[src/rtl/mem_arbiter.sv]
// ---------------------------------------------------------------------------
// mem_arbiter
//
// Shares one main data memory between the instruction cache (read-only
// port I) and the data cache (read/write port D). Requests are serialised
// with a round-robin policy: one memory transaction at a time, and the
// response plus a busywait handshake go back to the owning cache.
//
// Ports
//   CLK, RESET                      clock, synchronous active-high reset
//   I_READ, I_ADDRESS               icache refill request (level, held)
//   I_READDATA, I_BUSYWAIT          icache response block and stall
//   D_READ, D_WRITE, D_ADDRESS,
//   D_WRITEDATA                     dcache request (write wins if both set)
//   D_READDATA, D_BUSYWAIT          dcache response block and stall
//   MEM_READ, MEM_WRITE,
//   MEM_ADDRESS, MEM_WRITEDATA      registered memory command
//   MEM_READDATA, MEM_BUSYWAIT      memory response block and busy
// ---------------------------------------------------------------------------
module mem_arbiter #(
    parameter int ADDR_WIDTH = 6,
    parameter int DATA_WIDTH = 32
) (
    input  logic                  CLK,
    input  logic                  RESET,
    input  logic                  I_READ,
    input  logic [ADDR_WIDTH-1:0] I_ADDRESS,
    output logic [DATA_WIDTH-1:0] I_READDATA,
    output logic                  I_BUSYWAIT,
    input  logic                  D_READ,
    input  logic                  D_WRITE,
    input  logic [ADDR_WIDTH-1:0] D_ADDRESS,
    input  logic [DATA_WIDTH-1:0] D_WRITEDATA,
    output logic [DATA_WIDTH-1:0] D_READDATA,
    output logic                  D_BUSYWAIT,
    output logic                  MEM_READ,
    output logic                  MEM_WRITE,
    output logic [ADDR_WIDTH-1:0] MEM_ADDRESS,
    output logic [DATA_WIDTH-1:0] MEM_WRITEDATA,
    input  logic [DATA_WIDTH-1:0] MEM_READDATA,
    input  logic                  MEM_BUSYWAIT
);

    typedef enum logic [2:0] {
        ST_IDLE,
        ST_MEM_I,
        ST_MEM_D,
        ST_DONE_I,
        ST_DONE_D
    } state_t;

    state_t                r_state;
    logic                  r_last_grant_d;  // 1: D was granted most recently
    logic                  r_seen_busy;     // memory has acknowledged with busy
    logic                  r_mem_read;
    logic                  r_mem_write;
    logic [ADDR_WIDTH-1:0] r_mem_address;
    logic [DATA_WIDTH-1:0] r_mem_writedata;
    logic [DATA_WIDTH-1:0] r_i_readdata;
    logic [DATA_WIDTH-1:0] r_d_readdata;

    logic w_i_req;
    logic w_d_req;
    logic w_grant_i;
    logic w_grant_d;
    logic w_complete;

    assign w_i_req = I_READ;
    assign w_d_req = D_READ | D_WRITE;

    // On a tie the port that did not win last time gets the memory.
    assign w_grant_i = w_i_req & (~w_d_req | r_last_grant_d);
    assign w_grant_d = w_d_req & ~w_grant_i;

    // A transaction finishes only after the memory has shown busy at least
    // once, so a busy flag that lags the strobe cannot end it early.
    assign w_complete = r_seen_busy & ~MEM_BUSYWAIT;

    always_ff @(posedge CLK) begin
        if (RESET) begin
            r_state         <= ST_IDLE;
            r_last_grant_d  <= 1'b1;
            r_seen_busy     <= 1'b0;
            r_mem_read      <= 1'b0;
            r_mem_write     <= 1'b0;
            r_mem_address   <= '0;
            r_mem_writedata <= '0;
            r_i_readdata    <= '0;
            r_d_readdata    <= '0;
        end else begin
            case (r_state)
                ST_IDLE: begin
                    if (w_grant_i) begin
                        r_mem_read     <= 1'b1;
                        r_mem_write    <= 1'b0;
                        r_mem_address  <= I_ADDRESS;
                        r_last_grant_d <= 1'b0;
                        r_seen_busy    <= 1'b0;
                        r_state        <= ST_MEM_I;
                    end else if (w_grant_d) begin
                        // Write takes priority when both D strobes are high.
                        r_mem_read      <= ~D_WRITE;
                        r_mem_write     <= D_WRITE;
                        r_mem_address   <= D_ADDRESS;
                        r_mem_writedata <= D_WRITEDATA;
                        r_last_grant_d  <= 1'b1;
                        r_seen_busy     <= 1'b0;
                        r_state         <= ST_MEM_D;
                    end
                end

                ST_MEM_I: begin
                    if (MEM_BUSYWAIT) begin
                        r_seen_busy <= 1'b1;
                    end else if (w_complete) begin
                        r_i_readdata <= MEM_READDATA;
                        r_mem_read   <= 1'b0;
                        r_mem_write  <= 1'b0;
                        r_state      <= ST_DONE_I;
                    end
                end

                ST_MEM_D: begin
                    if (MEM_BUSYWAIT) begin
                        r_seen_busy <= 1'b1;
                    end else if (w_complete) begin
                        if (r_mem_read) begin
                            r_d_readdata <= MEM_READDATA;
                        end
                        r_mem_read  <= 1'b0;
                        r_mem_write <= 1'b0;
                        r_state     <= ST_DONE_D;
                    end
                end

                ST_DONE_I,
                ST_DONE_D: begin
                    r_state <= ST_IDLE;
                end

                default: begin
                    r_state     <= ST_IDLE;
                    r_mem_read  <= 1'b0;
                    r_mem_write <= 1'b0;
                end
            endcase
        end
    end

    // Stall released only for the single DONE cycle of the owning port.
    assign I_BUSYWAIT = w_i_req & (r_state != ST_DONE_I);
    assign D_BUSYWAIT = w_d_req & (r_state != ST_DONE_D);

    assign I_READDATA    = r_i_readdata;
    assign D_READDATA    = r_d_readdata;
    assign MEM_READ      = r_mem_read;
    assign MEM_WRITE     = r_mem_write;
    assign MEM_ADDRESS   = r_mem_address;
    assign MEM_WRITEDATA = r_mem_writedata;

endmodule

[config.mk]
export PLATFORM = ihp-sg13g2
export DESIGN_NAME = mem_arbiter
export DESIGN_NICKNAME = d
export VERILOG_FILES = /design/src/rtl/mem_arbiter.sv
export SDC_FILE = /design/constraint.sdc
export NUM_CORES = 1
export LEC_CHECK = 0
export ABC_AREA = 0
export BUFFER_PORTS_ARGS = -buffer_cell sg13g2_buf_2
export CORE_ASPECT_RATIO = 0.6
export CORE_MARGIN = 35
export CORE_UTILIZATION = 44
export CTS_BUF_LIST = sg13g2_buf_4
export DETAILED_ROUTE_END_ITERATION = 6
export PLACE_DENSITY = 0.7
export SLEW_MARGIN = 20
export SYNTH_ARGS = -nofsm -noshare
export SYNTH_HDL_FRONTEND = slang
export SYNTH_SLANG_ARGS = --single-unit
[constraint.sdc]
create_clock -name CLK -period 1.3 [get_ports CLK]
set_input_delay 0.26 -clock CLK [delete_from_list [all_inputs] [get_ports CLK]]
set_output_delay 0.26 -clock CLK [all_outputs]
set_load 0.02 [all_outputs]
; Yosys cells after proc, flatten, opt, wreduce, memory -nomap -nowiden
; Cells that the tools add are included.
[totals]
ff_bits = 109
latch_bits = 0
ram_bits = 0
mem_bits_ro = 0
inputBits = 82
output_inout_bits = 106
word_cells = 70
n_memories = 0
[op_classes]
add_sub_neg = 0
multipliers = 0
div = 0
n_lt_le_gt_ge = 0
eq_ne = 14
shift = 0
n_mux = 23
n_bitwise = 12
n_reduce_logical = 12
[ops]
columns = operator, count
row1 = 3-bit two-way mux, 6
row2 = 6-bit two-way mux, 2
row3 = 1-bit two-way mux, 11
row4 = "2-bit inequality test, second input constant", 5
row5 = 3-bit one-hot mux with 3 select lines, 1
row6 = 3-bit AND reduction, 3
row7 = 4-bit AND reduction, 2
row8 = "3-bit by 2-bit == test with 1-bit output, second input constant", 2
row9 = "3-bit inequality test, second input constant", 2
row10 = 1-bit one-hot mux with 3 select lines, 2
row11 = 1-bit AND, 5
row12 = 1-bit inverter, 5
row13 = 5-bit AND reduction, 1
row14 = "2-bit by 1-bit inequality test with 1-bit output, second input constant", 2
row15 = 2-bit nonzero test, 2
row16 = 2-bit OR reduction, 2
row17 = "3-bit by 1-bit == test with 1-bit output, second input constant", 1
row18 = "3-bit == test, second input constant", 1
row19 = 3-bit logical NOT, 1
row20 = "3-bit by 2-bit inequality test with 1-bit output, second input constant", 1
row21 = 1-bit OR, 2
row22 = 1-bit one-hot mux with 2 select lines, 1
row23 = 2-bit AND reduction, 1

; Logic depth before layout (Yosys ltp)
; Gate-level depths: netlist of run 1.
[logic_depth]
depth_word = 9
depth_mapped = 7
ltp_nobuf = 4

; Worst setup path before layout of run 1
; No wires, ideal clock.
[synth_path]
path_kind = input to register
from = input port I_READ
to = register r_mem_writedata[23], in the netlist MEM_WRITEDATA[23]
arrival_time_ns = 0.836
required_ns = 1.172
setup_slack_ns = 0.336
stages = 7
n_path_buf = 3
path_cell_list = buf_4 -> nand2_1 -> nand3_1 -> buf_2 -> buf_4 -> nand2_1 -> a21oi_2
[synth_via]
elab_chain_len = 4
[synth_rtl]
columns = item, line
row1 = start: declaration, 26  ; input logic I_READ,
row2 = 1-bit AND *, 72  ; assign w_grant_i = w_i_req & (~w_d_req | r_last_grant_d);
row3 = 1-bit inverter (no source line) *, n/a
row4 = 1-bit AND, 73  ; assign w_grant_d = w_d_req & ~w_grant_i;
row5 = 3-bit AND reduction (no source line) *, n/a
row6 = end signal: assignment, 87  ; r_mem_writedata <= '0;
row7 = end signal: assignment, 105  ; r_mem_writedata <= D_WRITEDATA;
row8 = end: declaration, 58  ; logic [DATA_WIDTH-1:0] r_mem_writedata;
; Every way passes the cells marked *; elsewhere a longest branch is shown, timed or not.
; A chain may end at the register's enable or synchronous reset.

; Worst setup path in the final report of run 1
[layout_path]
from = register r_state[2]
to = register r_mem_writedata[4], in the netlist MEM_WRITEDATA[4]
[layout_via]
elab_chain_len = 2
[layout_rtl]
columns = item, line
row1 = start: declaration, 52  ; state_t r_state;
row2 = start signal: assignment, 81  ; r_state <= ST_IDLE;
row3 = start signal: assignment, 99  ; r_state <= ST_MEM_I;
row4 = start signal: assignment, 108  ; r_state <= ST_MEM_D;
row5 = 3-bit logical NOT, 91  ; case (r_state)
row6 = 3-bit AND reduction (no source line), n/a
; No other way between the ends.

==> metrics.txt, run 1 <==
TritonCTS clock tree=built; Syn-to-layout area delta=27.25%; Worst Hold Endpoint=MEM_WRITEDATA[14]; startpoint types=flop; Net Sw Frac=18.93%; floorplan core area=20840 sq um; Critical Path AT=1370 ps; DRT Pass-1 Iters=4; CP endpoint kind=flop; DRC errors left=0; relative slew slack=84.78%; Clock transition at path regs=60 ps; combinational share of power=12.0%; Finished Cell Area=12150 sq um; Avg Inst Size Synth=about 19 sq um; GRT Overall Usage=6.774%; Tightest Hold Check Type=in2reg; Worst EP required=~1500 ps; routability cong.=0.5559; Post-CTS Setup Bufs=0; clk_skew=9.466 ps; Internal=5.510 mW; worst-path fanout max=8; hold path depth=3; PwrDens=559.5 nW/um^2; register bit total from synthesis=about 110; r2r worst-path depth=6; total grt overflow=0; Final Cycle Share=91.45%; synth unique cells=29; max-fanout violation count=1; H-tree depth=4; vias=4319; violated checks=fanout limit; Tmin final=1189 ps; ANT nets after route=0; # diodes=0; first-pass GRT wire length=36.17 mm; vias in the first global route=between 4000 and 5000; Slew Limit Fails=0; unrepaired setup endpoints after global routing=no; grt peak-use layer=Metal2; Reg2Reg Launch Point=r_state[2]; Post-DP HPWL=around 21 mm; Core Rows=29; sw power=1.287 mW; cell area after synthesis=between 9000 and 10000 sq um; worst hold slack=about 120 ps; placed cells=821; most frequent cells in the layout=195 x buf_2, 139 x nand2_1, 109 x tiehi, 108 x dfrbpq_1; I/O pin count=188; placed inst area=11880 sq um; Final Non-Filler Cells=841; hold_sp=D_WRITEDATA[14]; synthesized instance count=511; sequential fraction of the synthesis area=55.93%; CTS Sinks=109; hold buffer count at cts=0; Tap Cells=0; Initial Util=between 40% and 50%; most common cell after layout, fill and taps aside=buf_2; clk root buf=buf_4; top achievable clock speed=841.1 MHz; largest net degree at the start of global routing=17; Metal3 GRT Util=a little over a tenth; share of cells above drive strength 1=41.38%; final setup TNS=0 ps; Wirelength per Cell=29.52 microns; Hold Fails Final Rpt=0; grt Metal4 use=0.2867%; Max VDD drop=6740 uV; final net count=about 900; drt initial violations=roughly 180; Clock Tree Buf Depth=2; clock share of power=17.8%; die width=about 260 microns; Worst R2R End=MEM_WRITEDATA[4]; die height=184.1 microns; TritonCTS Buffers=17; GRT Metal2 Usage=between 10% and 20%; post-DR vias/cell=5.136; total of max-cap violations=0; worst skew pair latency=300 ps; P_leak=609.2 nW; total die area=47900 sq um; initial antenna violation count=0; Port-buffer cells=187; Reg2Reg Setup Slack=110 ps; drt total wl=24.83 mm; critical path class=reg2reg; post_cts resized=0; final setup violation count=0; Worst-Margin Slew=381.7 ps; sequential fraction of design power=between 70% and 80%; status=finished, violations left; Ys Warns=1
==> cell usage after synthesis, drive strengths merged <==
library cell	number	share of area (%)
and3	3	0.40
a22oi	1	0.11
xor2	1	0.15
or2	1	0.095
o21ai	10	0.95
nor4	1	0.11
a221oi	6	0.91
and4	1	0.15
buf	40	7.3
nor2	12	0.91
a21oi	100	13
dfrbpq	109	56
inv	3	0.17
nor3	2	0.27
nand3	5	0.48
nand4	3	0.34
nor2b	4	0.49
tiehi	1	0.076
and2	7	0.67
nand2b	2	0.19
nand2	199	17
==> how the worst max path moves through the flow <==
stage	from	endpoint	slack, ps	cells after the start
2_1_floorplan	I_READ	MEM_WRITEDATA[23]	340	7
3_3_place_gp	MEM_BUSYWAIT	I_READDATA[17]	130	7
3_5_place_dp	MEM_BUSYWAIT	I_READDATA[23]	40	7
4_1_cts	r_state[0]	D_BUSYWAIT	10	4
5_1_grt	r_state[2]	MEM_WRITEDATA[22]	4	6
6_report	r_state[2]	MEM_WRITEDATA[4]	110	6
==> power by group through the flow <==
stage	clock network, mW	registers, mW	logic, mW
after floorplan	0	4.91	0.467
after global placement	0	4.84	0.796
after detailed placement	0	4.85	0.814
after CTS	1.26	4.77	0.816
after global routing	1.37	4.78	0.895
final	1.21	4.78	0.813
==> registers in the layout, indices dropped and copies added, names as in the netlist <==
register	flops
D_READDATA	32
I_READDATA	32
MEM_ADDRESS	6
MEM_READ	1
MEM_WRITE	1
MEM_WRITEDATA	32
r_last_grant_d	1
r_seen_busy	1
r_state	3
==> kinds of logic (layout without fill, tap and decap cells) <==
family	Yosys count	in the layout	share of synthesized area (%)
compound gates	117	117	14.90
xor+xnor	1	1	0.1520
flops	109	109	55.93
simple gates	240	240	21.51
buf+inv	43	265	7.431
other cells	1	109	0.07602
==> worst max-delay path: stages (launching register included) <==
cell and delay [ps]:
dfrbpq_1 260, nor3_2 200, nand3_1 140, buf_2 160
buf_1 170, nand2_1 90, a21oi_2 60
==> per-stage QoR <==
step,setup WS [ps],utilization [%],power [mW]
final,111.1,58.31,6.798
after global routing,4.149,58.31,7.043
after CTS,14.24,58.26,6.848
after detailed placement,38.13,56.99,5.659
after global placement,126.8,56.99,5.634
after floorplan,336.2,-,5.374
==> layout make-up <==
type                    instances  area (sq um)
fillers                      1122          8687
flip-flops and latches        109          5342
multi-input cells             358          3498
repair buffers                242          2239
tie cells                     109         791.1
clock buffers                  17         246.8
clock inverters                 3         16.33
inverters                       3         16.33
==> metal layers <==
| metal | share of wire (%) | wire (microns) |
|---|---|---|
| Metal5 | 0.032 | 8 |
| Metal4 | 2.0 | 487 |
| Metal3 | 42 | 10410 |
| Metal2 | 56 | 13920 |
(Power assumes the default switching activity.)
==> run 2, diff against run 1 <==
clock period = 1.2 ns   (was 1.3 ns; I/O delays follow)
==> run 2 against run 1 <==
Against the previous run: the run still ends with fanout limit unresolved; combinational power increased by 13%; die area unchanged; register-to-register slack got worse by 50 ps; critical path depth unchanged; worst hold slack got worse by 14 ps; critical path type unchanged; highest routed layer is now Metal4.
==> metrics.txt, run 2 (synthesis gave the netlist of run 1 again) <==
status=finished, violations left; violated checks=fanout limit; clk root buf=buf_4; DRT Pass-1 Iters=4 (unchanged); I/O pin count=188 (unchanged); PwrDens=601.5 nW/um^2 (+7.5%); largest net degree at the start of global routing=17 (unchanged); die height=184.1 microns (unchanged); ANT nets after route=0 (unchanged); Worst-Margin Slew=252.5 ps (-129.2 ps); Port-buffer cells=187 (unchanged); max-fanout violation count=1 (unchanged); worst skew pair latency=300 ps (about the same); total power=7.392 mW (+8.7%); Syn-to-layout area delta=28.71%; Core Rows=29 (unchanged); clk_skew=8.412 ps (-1.054 ps); Finished Cell Area=12290 sq um (+1.1%); routability cong.=0.5570 (+0.20%); worst hold slack=103.2 ps (-13.63 ps); final setup violation count=0 (unchanged); Post-DP HPWL=21.15 mm (-0.26%); die width=260.2 microns (unchanged); sw power=1.384 mW (+7.6%); Tmin final=1138 ps (-50.90 ps); floorplan core area=20840 sq um (unchanged); clock share of power=17.5% (-0.3 points); P_leak=603.6 nW (-0.92%); Hold Fails Final Rpt=0 (unchanged); Multi-input gate area=3505 sq um (+0.21%); Clock transition at path regs=60 ps (about the same); most frequent cells in the layout=201 x buf_2, 139 x nand2_1, 109 x tiehi, 106 x dfrbpq_1, 62 x a21oi_2; Max VDD drop=22020 uV (+230%); worst-path fanout max=8 (unchanged); post-DR vias/cell=5.108 (-0.53%); Tap Cells=0 (unchanged); Tightest Hold Check Type=in2reg; DRC errors left=0 (unchanged); share of cells above drive strength 1=42.54% (+1.2 points); combinational share of power=12.5% (+0.5 points); top achievable clock speed=878.8 MHz (+4.5%); total die area=47900 sq um (unchanged); Slew Limit Fails=0 (unchanged); placed inst area=11910 sq um (+0.32%); Critical Path AT=1310 ps (-60 ps); total grt overflow=0 (unchanged); Wirelength per Cell=29.08 microns (-1.5%); CTS Sinks=109 (unchanged); drt initial violations=157 (-13%); vias=4347 (+0.65%); Final Cycle Share=94.83% (+3.4 points); Worst EP required=1370 ps (-110 ps); startpoint types=flop; H-tree depth=4 (unchanged); Initial Util=45.82% (unchanged); Net Sw Frac=18.73% (-0.20 points); initial antenna violation count=0 (unchanged); sequential cell area=5345 sq um (about the same); TritonCTS clock tree=built; Clock Tree Buf Depth=2 (unchanged); final net count=932 (+1.1%); fillcell total=1106 (-1.4%); total of max-cap violations=0 (unchanged); TritonCTS Buffers=17 (unchanged); most common cell after layout, fill and taps aside=buf_2; unrepaired setup endpoints after global routing=yes; relative slew slack=89.93% (+5.2 points); # diodes=0 (unchanged); CP endpoint kind=flop; first-pass GRT wire length=35.88 mm (-0.78%); critical path class=reg2reg; Internal=6.007 mW (+9.0%); sequential fraction of design power=70.0% (-0.3 points); GRT Overall Usage=6.701% (-0.073 points); drt total wl=24.74 mm (-0.34%); vias in the first global route=4719 (+0.70%)
-- run 2: worst max-delay path: stages, from the launching register on --
cell and delay (ps):
dfrbpq_2 240, nor2b_2 160, and4_1 200, buf_8 100, buf_2 160, nand2_2 80, a21oi_2 60
-- run 2: path summary, 6_finish.rpt --
path	end	slack (ps)	from	cells after the start
setup / recovery	D_READDATA[12]	60	r_state[1]	6
hold / removal	MEM_WRITEDATA[12]	100	D_WRITEDATA[12]	3
setup reg to reg	D_READDATA[12]	60	r_state[1]	6
hold reg to reg	I_READDATA[29]	300	I_READDATA[29]	2
-- run 2: final cells by class --
cell class                 count  share of cell area (%)
sequential                   109                   43.50
multi-input combinational    358                   28.53
timing repair buffer         252                   19.27
tie                          109                   6.437
clock buffer                  17                   2.008
clock inverter                 3                  0.1329
inverter                       3                  0.1329
-- run 2: repair_timing --
action | 4_1_cts | 5_1_grt
hold endpoints to repair | 0 | 0
endpoints found under the setup margin | 2 | 54
hold buffers | 0 | 0
resized for setup | 5 | 9
setup buffers | 0 | 8
pin swaps | 0 | 5
-- run 2: per-layer routing --
layer | up-vias | global-route usage (%) | wire [microns]
Metal1 | 2329 | - | -
Metal2 | 1961 | 17.04 | 13910
Metal3 | 57 | 10.48 | 10460
Metal4 | 0 | 0.01792 | 367
Metal5 | - | 0 | 0
-- run 2: through the flow --
stage	setup slack, ps	setup TNS [ps]	util [%]	cells
after global placement	67.28	0	57.18	823
after global routing	-6.643	-6.643	58.98	851
after floorplan	239.3	0	-	619
after CTS	17.58	0	58.55	843
final	62.04	0	58.98	851
after detailed placement	32.50	0	57.18	823
-- run 2: power groups by stage --
stage | logic (mW) | clock network, mW | registers (mW)
after floorplan | 0.506 | 0 | 5.32
after global placement | 0.870 | 0 | 5.24
after detailed placement | 0.885 | 0 | 5.25
after CTS | 0.896 | 1.35 | 5.18
after global routing | 1.01 | 1.47 | 5.18
final | 0.922 | 1.29 | 5.18
==> run 3, diff against run 2 <==
CORE_ASPECT_RATIO = 2   (was 0.6)
==> run 3 against run 2 <==
Against the previous run: critical path depth down 3; design area increased by 0.52%; the flow still finishes with violations (fanout limit); highest routed layer unchanged; combinational power is 2.5% higher; sequential share of layout area fell by 0.22 points.
==> metrics.txt, run 3 (synthesis gave the netlist of run 1 again) <==
Metal4 WL=379 microns (+3.3%); violated checks=fanout limit; DRC errors left=0 (unchanged); post-DR vias/cell=5.163 (+1.1%); DRT Pass-1 Iters=4 (unchanged); H-tree depth=4 (unchanged); worst-path fanout max=7 (-1); Reg2Reg Setup Slack=70 ps (about the same); final setup TNS=0 ps (unchanged); Slew Limit Fails=0 (unchanged); final setup violation count=0 (unchanged); Worst Hold Endpoint=MEM_WRITEDATA[26]; top achievable clock speed=870.1 MHz (-0.98%); CTS Sinks=109 (unchanged); drt total wl=24.28 mm (-1.9%); hold buffer count at cts=0 (unchanged); grt peak-use layer=Metal2; status=finished, violations left; Critical Path AT=910 ps (-400 ps); grt Metal4 use=0% (-0.018 points); TritonCTS clock tree=built; largest net degree at the start of global routing=17 (unchanged); Worst EP required=960 ps (-410 ps); Metal3 GRT Util=11.17% (+0.69 points); Worst-Margin Slew=244.3 ps (-8.273 ps); first-pass GRT wire length=35.55 mm (-0.92%); Clock Tree Buf Depth=2 (unchanged); most common cell after layout, fill and taps aside=buf_2; GRT Overall Usage=6.700% (about the same); I/O pin count=188 (unchanged); Tap Cells=0 (unchanged); GRT Metal2 Usage=16.16% (-0.88 points); clk root buf=buf_4; routed length on Metal2=12.46 mm (-10%); final net count=930 (-0.21%); die width=174.2 microns (-33%); initial antenna violation count=0 (unchanged); startpoint types=flop; Wirelength per Cell=28.60 microns (-1.6%); Tightest Hold Check Type=in2reg; floorplan core area=21160 sq um (+1.6%); Initial Util=45.11% (-0.71 points); TritonCTS Buffers=17 (unchanged); relative slew slack=90.26% (+0.33 points); share of cells above drive strength 1=43.11% (+0.57 points); PwrDens=600.1 nW/um^2 (-0.23%); total grt overflow=0 (unchanged); hold_sp=D_WRITEDATA[26]; ANT nets after route=0 (unchanged); max-fanout violation count=1 (unchanged); r2r worst-path depth=7 (+1); Tmin final=1149 ps (+11.30 ps); Clock transition at path regs=50 ps (about the same); wire length on Metal3=11.44 mm (+9.3%); CP endpoint kind=primary output; die height=278.3 microns (+51%); Syn-to-layout area delta=29.38%; Post-DP HPWL=20.80 mm (-1.6%); critical path class=reg2out; worst skew pair latency=300 ps (about the same); Port-buffer cells=187 (unchanged); Reg2Reg Launch Point=r_state[1]; clk_skew=6.309 ps (-2.103 ps); Worst Setup SP=r_state[1]; total of max-cap violations=0 (unchanged); hold path depth=3 (unchanged); routability cong.=0.5886 (+5.7%); Finished Cell Area=12350 sq um (+0.52%); placed inst area=11970 sq um (+0.50%); Worst R2R End=MEM_WRITEDATA[23]; unrepaired setup endpoints after global routing=yes; P_leak=618.0 nW (+2.4%); # diodes=0 (unchanged); vias in the first global route=4607 (-2.4%); Final Cycle Share=95.77% (+0.94 points); Hold Fails Final Rpt=0 (unchanged); vias=4383 (+0.83%); Max VDD drop=9968 uV (-55%); most frequent cells in the layout=198 x buf_2, 139 x nand2_1, 109 x tiehi, 106 x dfrbpq_1, 62 x a21oi_2; total die area=48470 sq um (+1.2%); drt initial violations=164 (+4.5%); Core Rows=54 (+86%)
run 3: cell count changes in the layout (fill, tap and decap cells not counted), sizes merged:
cell / previous run / this run
buf: 269 / 267
run 3: metrics by stage:
step	total power, mW	hold slack, ps	worst slack (ps)	util [%]	std cells
finish	7.413	101.0	50.73	58.37	849
global route	7.688	55.13	-18.41	58.37	849
CTS	7.438	78.83	14.63	57.91	840
detailed placement	6.157	289.9	41.66	56.58	820
global placement	6.131	282.5	87.60	56.58	820
floorplan	5.822	296.5	239.3	-	619
run 3: critical path, cell delays in order (launching register included):
cell	delay [ps]
dfrbpq_2	230
nor2b_2	160
a21oi_2	100
buf_2	120
run 3: per-layer routing:
layer / vias up / part of all wire, %
Metal1: 2322 / -
Metal5: - / 0
Metal3: 70 / 47
Metal2: 1991 / 51
Metal4: 0 / 1.6
run 3: area by class of cell:
cell class | count | area [sq um]
fillers | 1149 | 8811
multi-input cells | 358 | 3509
flip-flops and latches | 109 | 5345
clock inverters | 3 | 16.33
repair buffers | 250 | 2428
tie cells | 109 | 791.1
clock buffers | 17 | 246.8
inverters | 3 | 16.33
run 3: how the worst max path moves through the flow:
stage | end | slack [ps] | cells after the start
CTS | D_BUSYWAIT | 10 | 4
global route | I_BUSYWAIT | -20 | 3
finish | I_BUSYWAIT | 50 | 3
global placement | I_READDATA[7] | 90 | 5
floorplan | D_READDATA[10] | 240 | 6
detailed placement | D_READDATA[12] | 40 | 6
run 3: power by group:
group,switching (mW),total [mW],internal [mW]
clock,0.765,1.29,0.527
combinational,0.558,0.945,0.387
sequential,0.0659,5.18,5.11
run 3: what timing repair did:
| item | 4_1_cts | 5_1_grt |
|---|---|---|
| setup buffers | 0 | 9 |
| resized for setup | 6 | 5 |
| pin swaps | 0 | 4 |
| setup endpoints to repair | 2 | 72 |
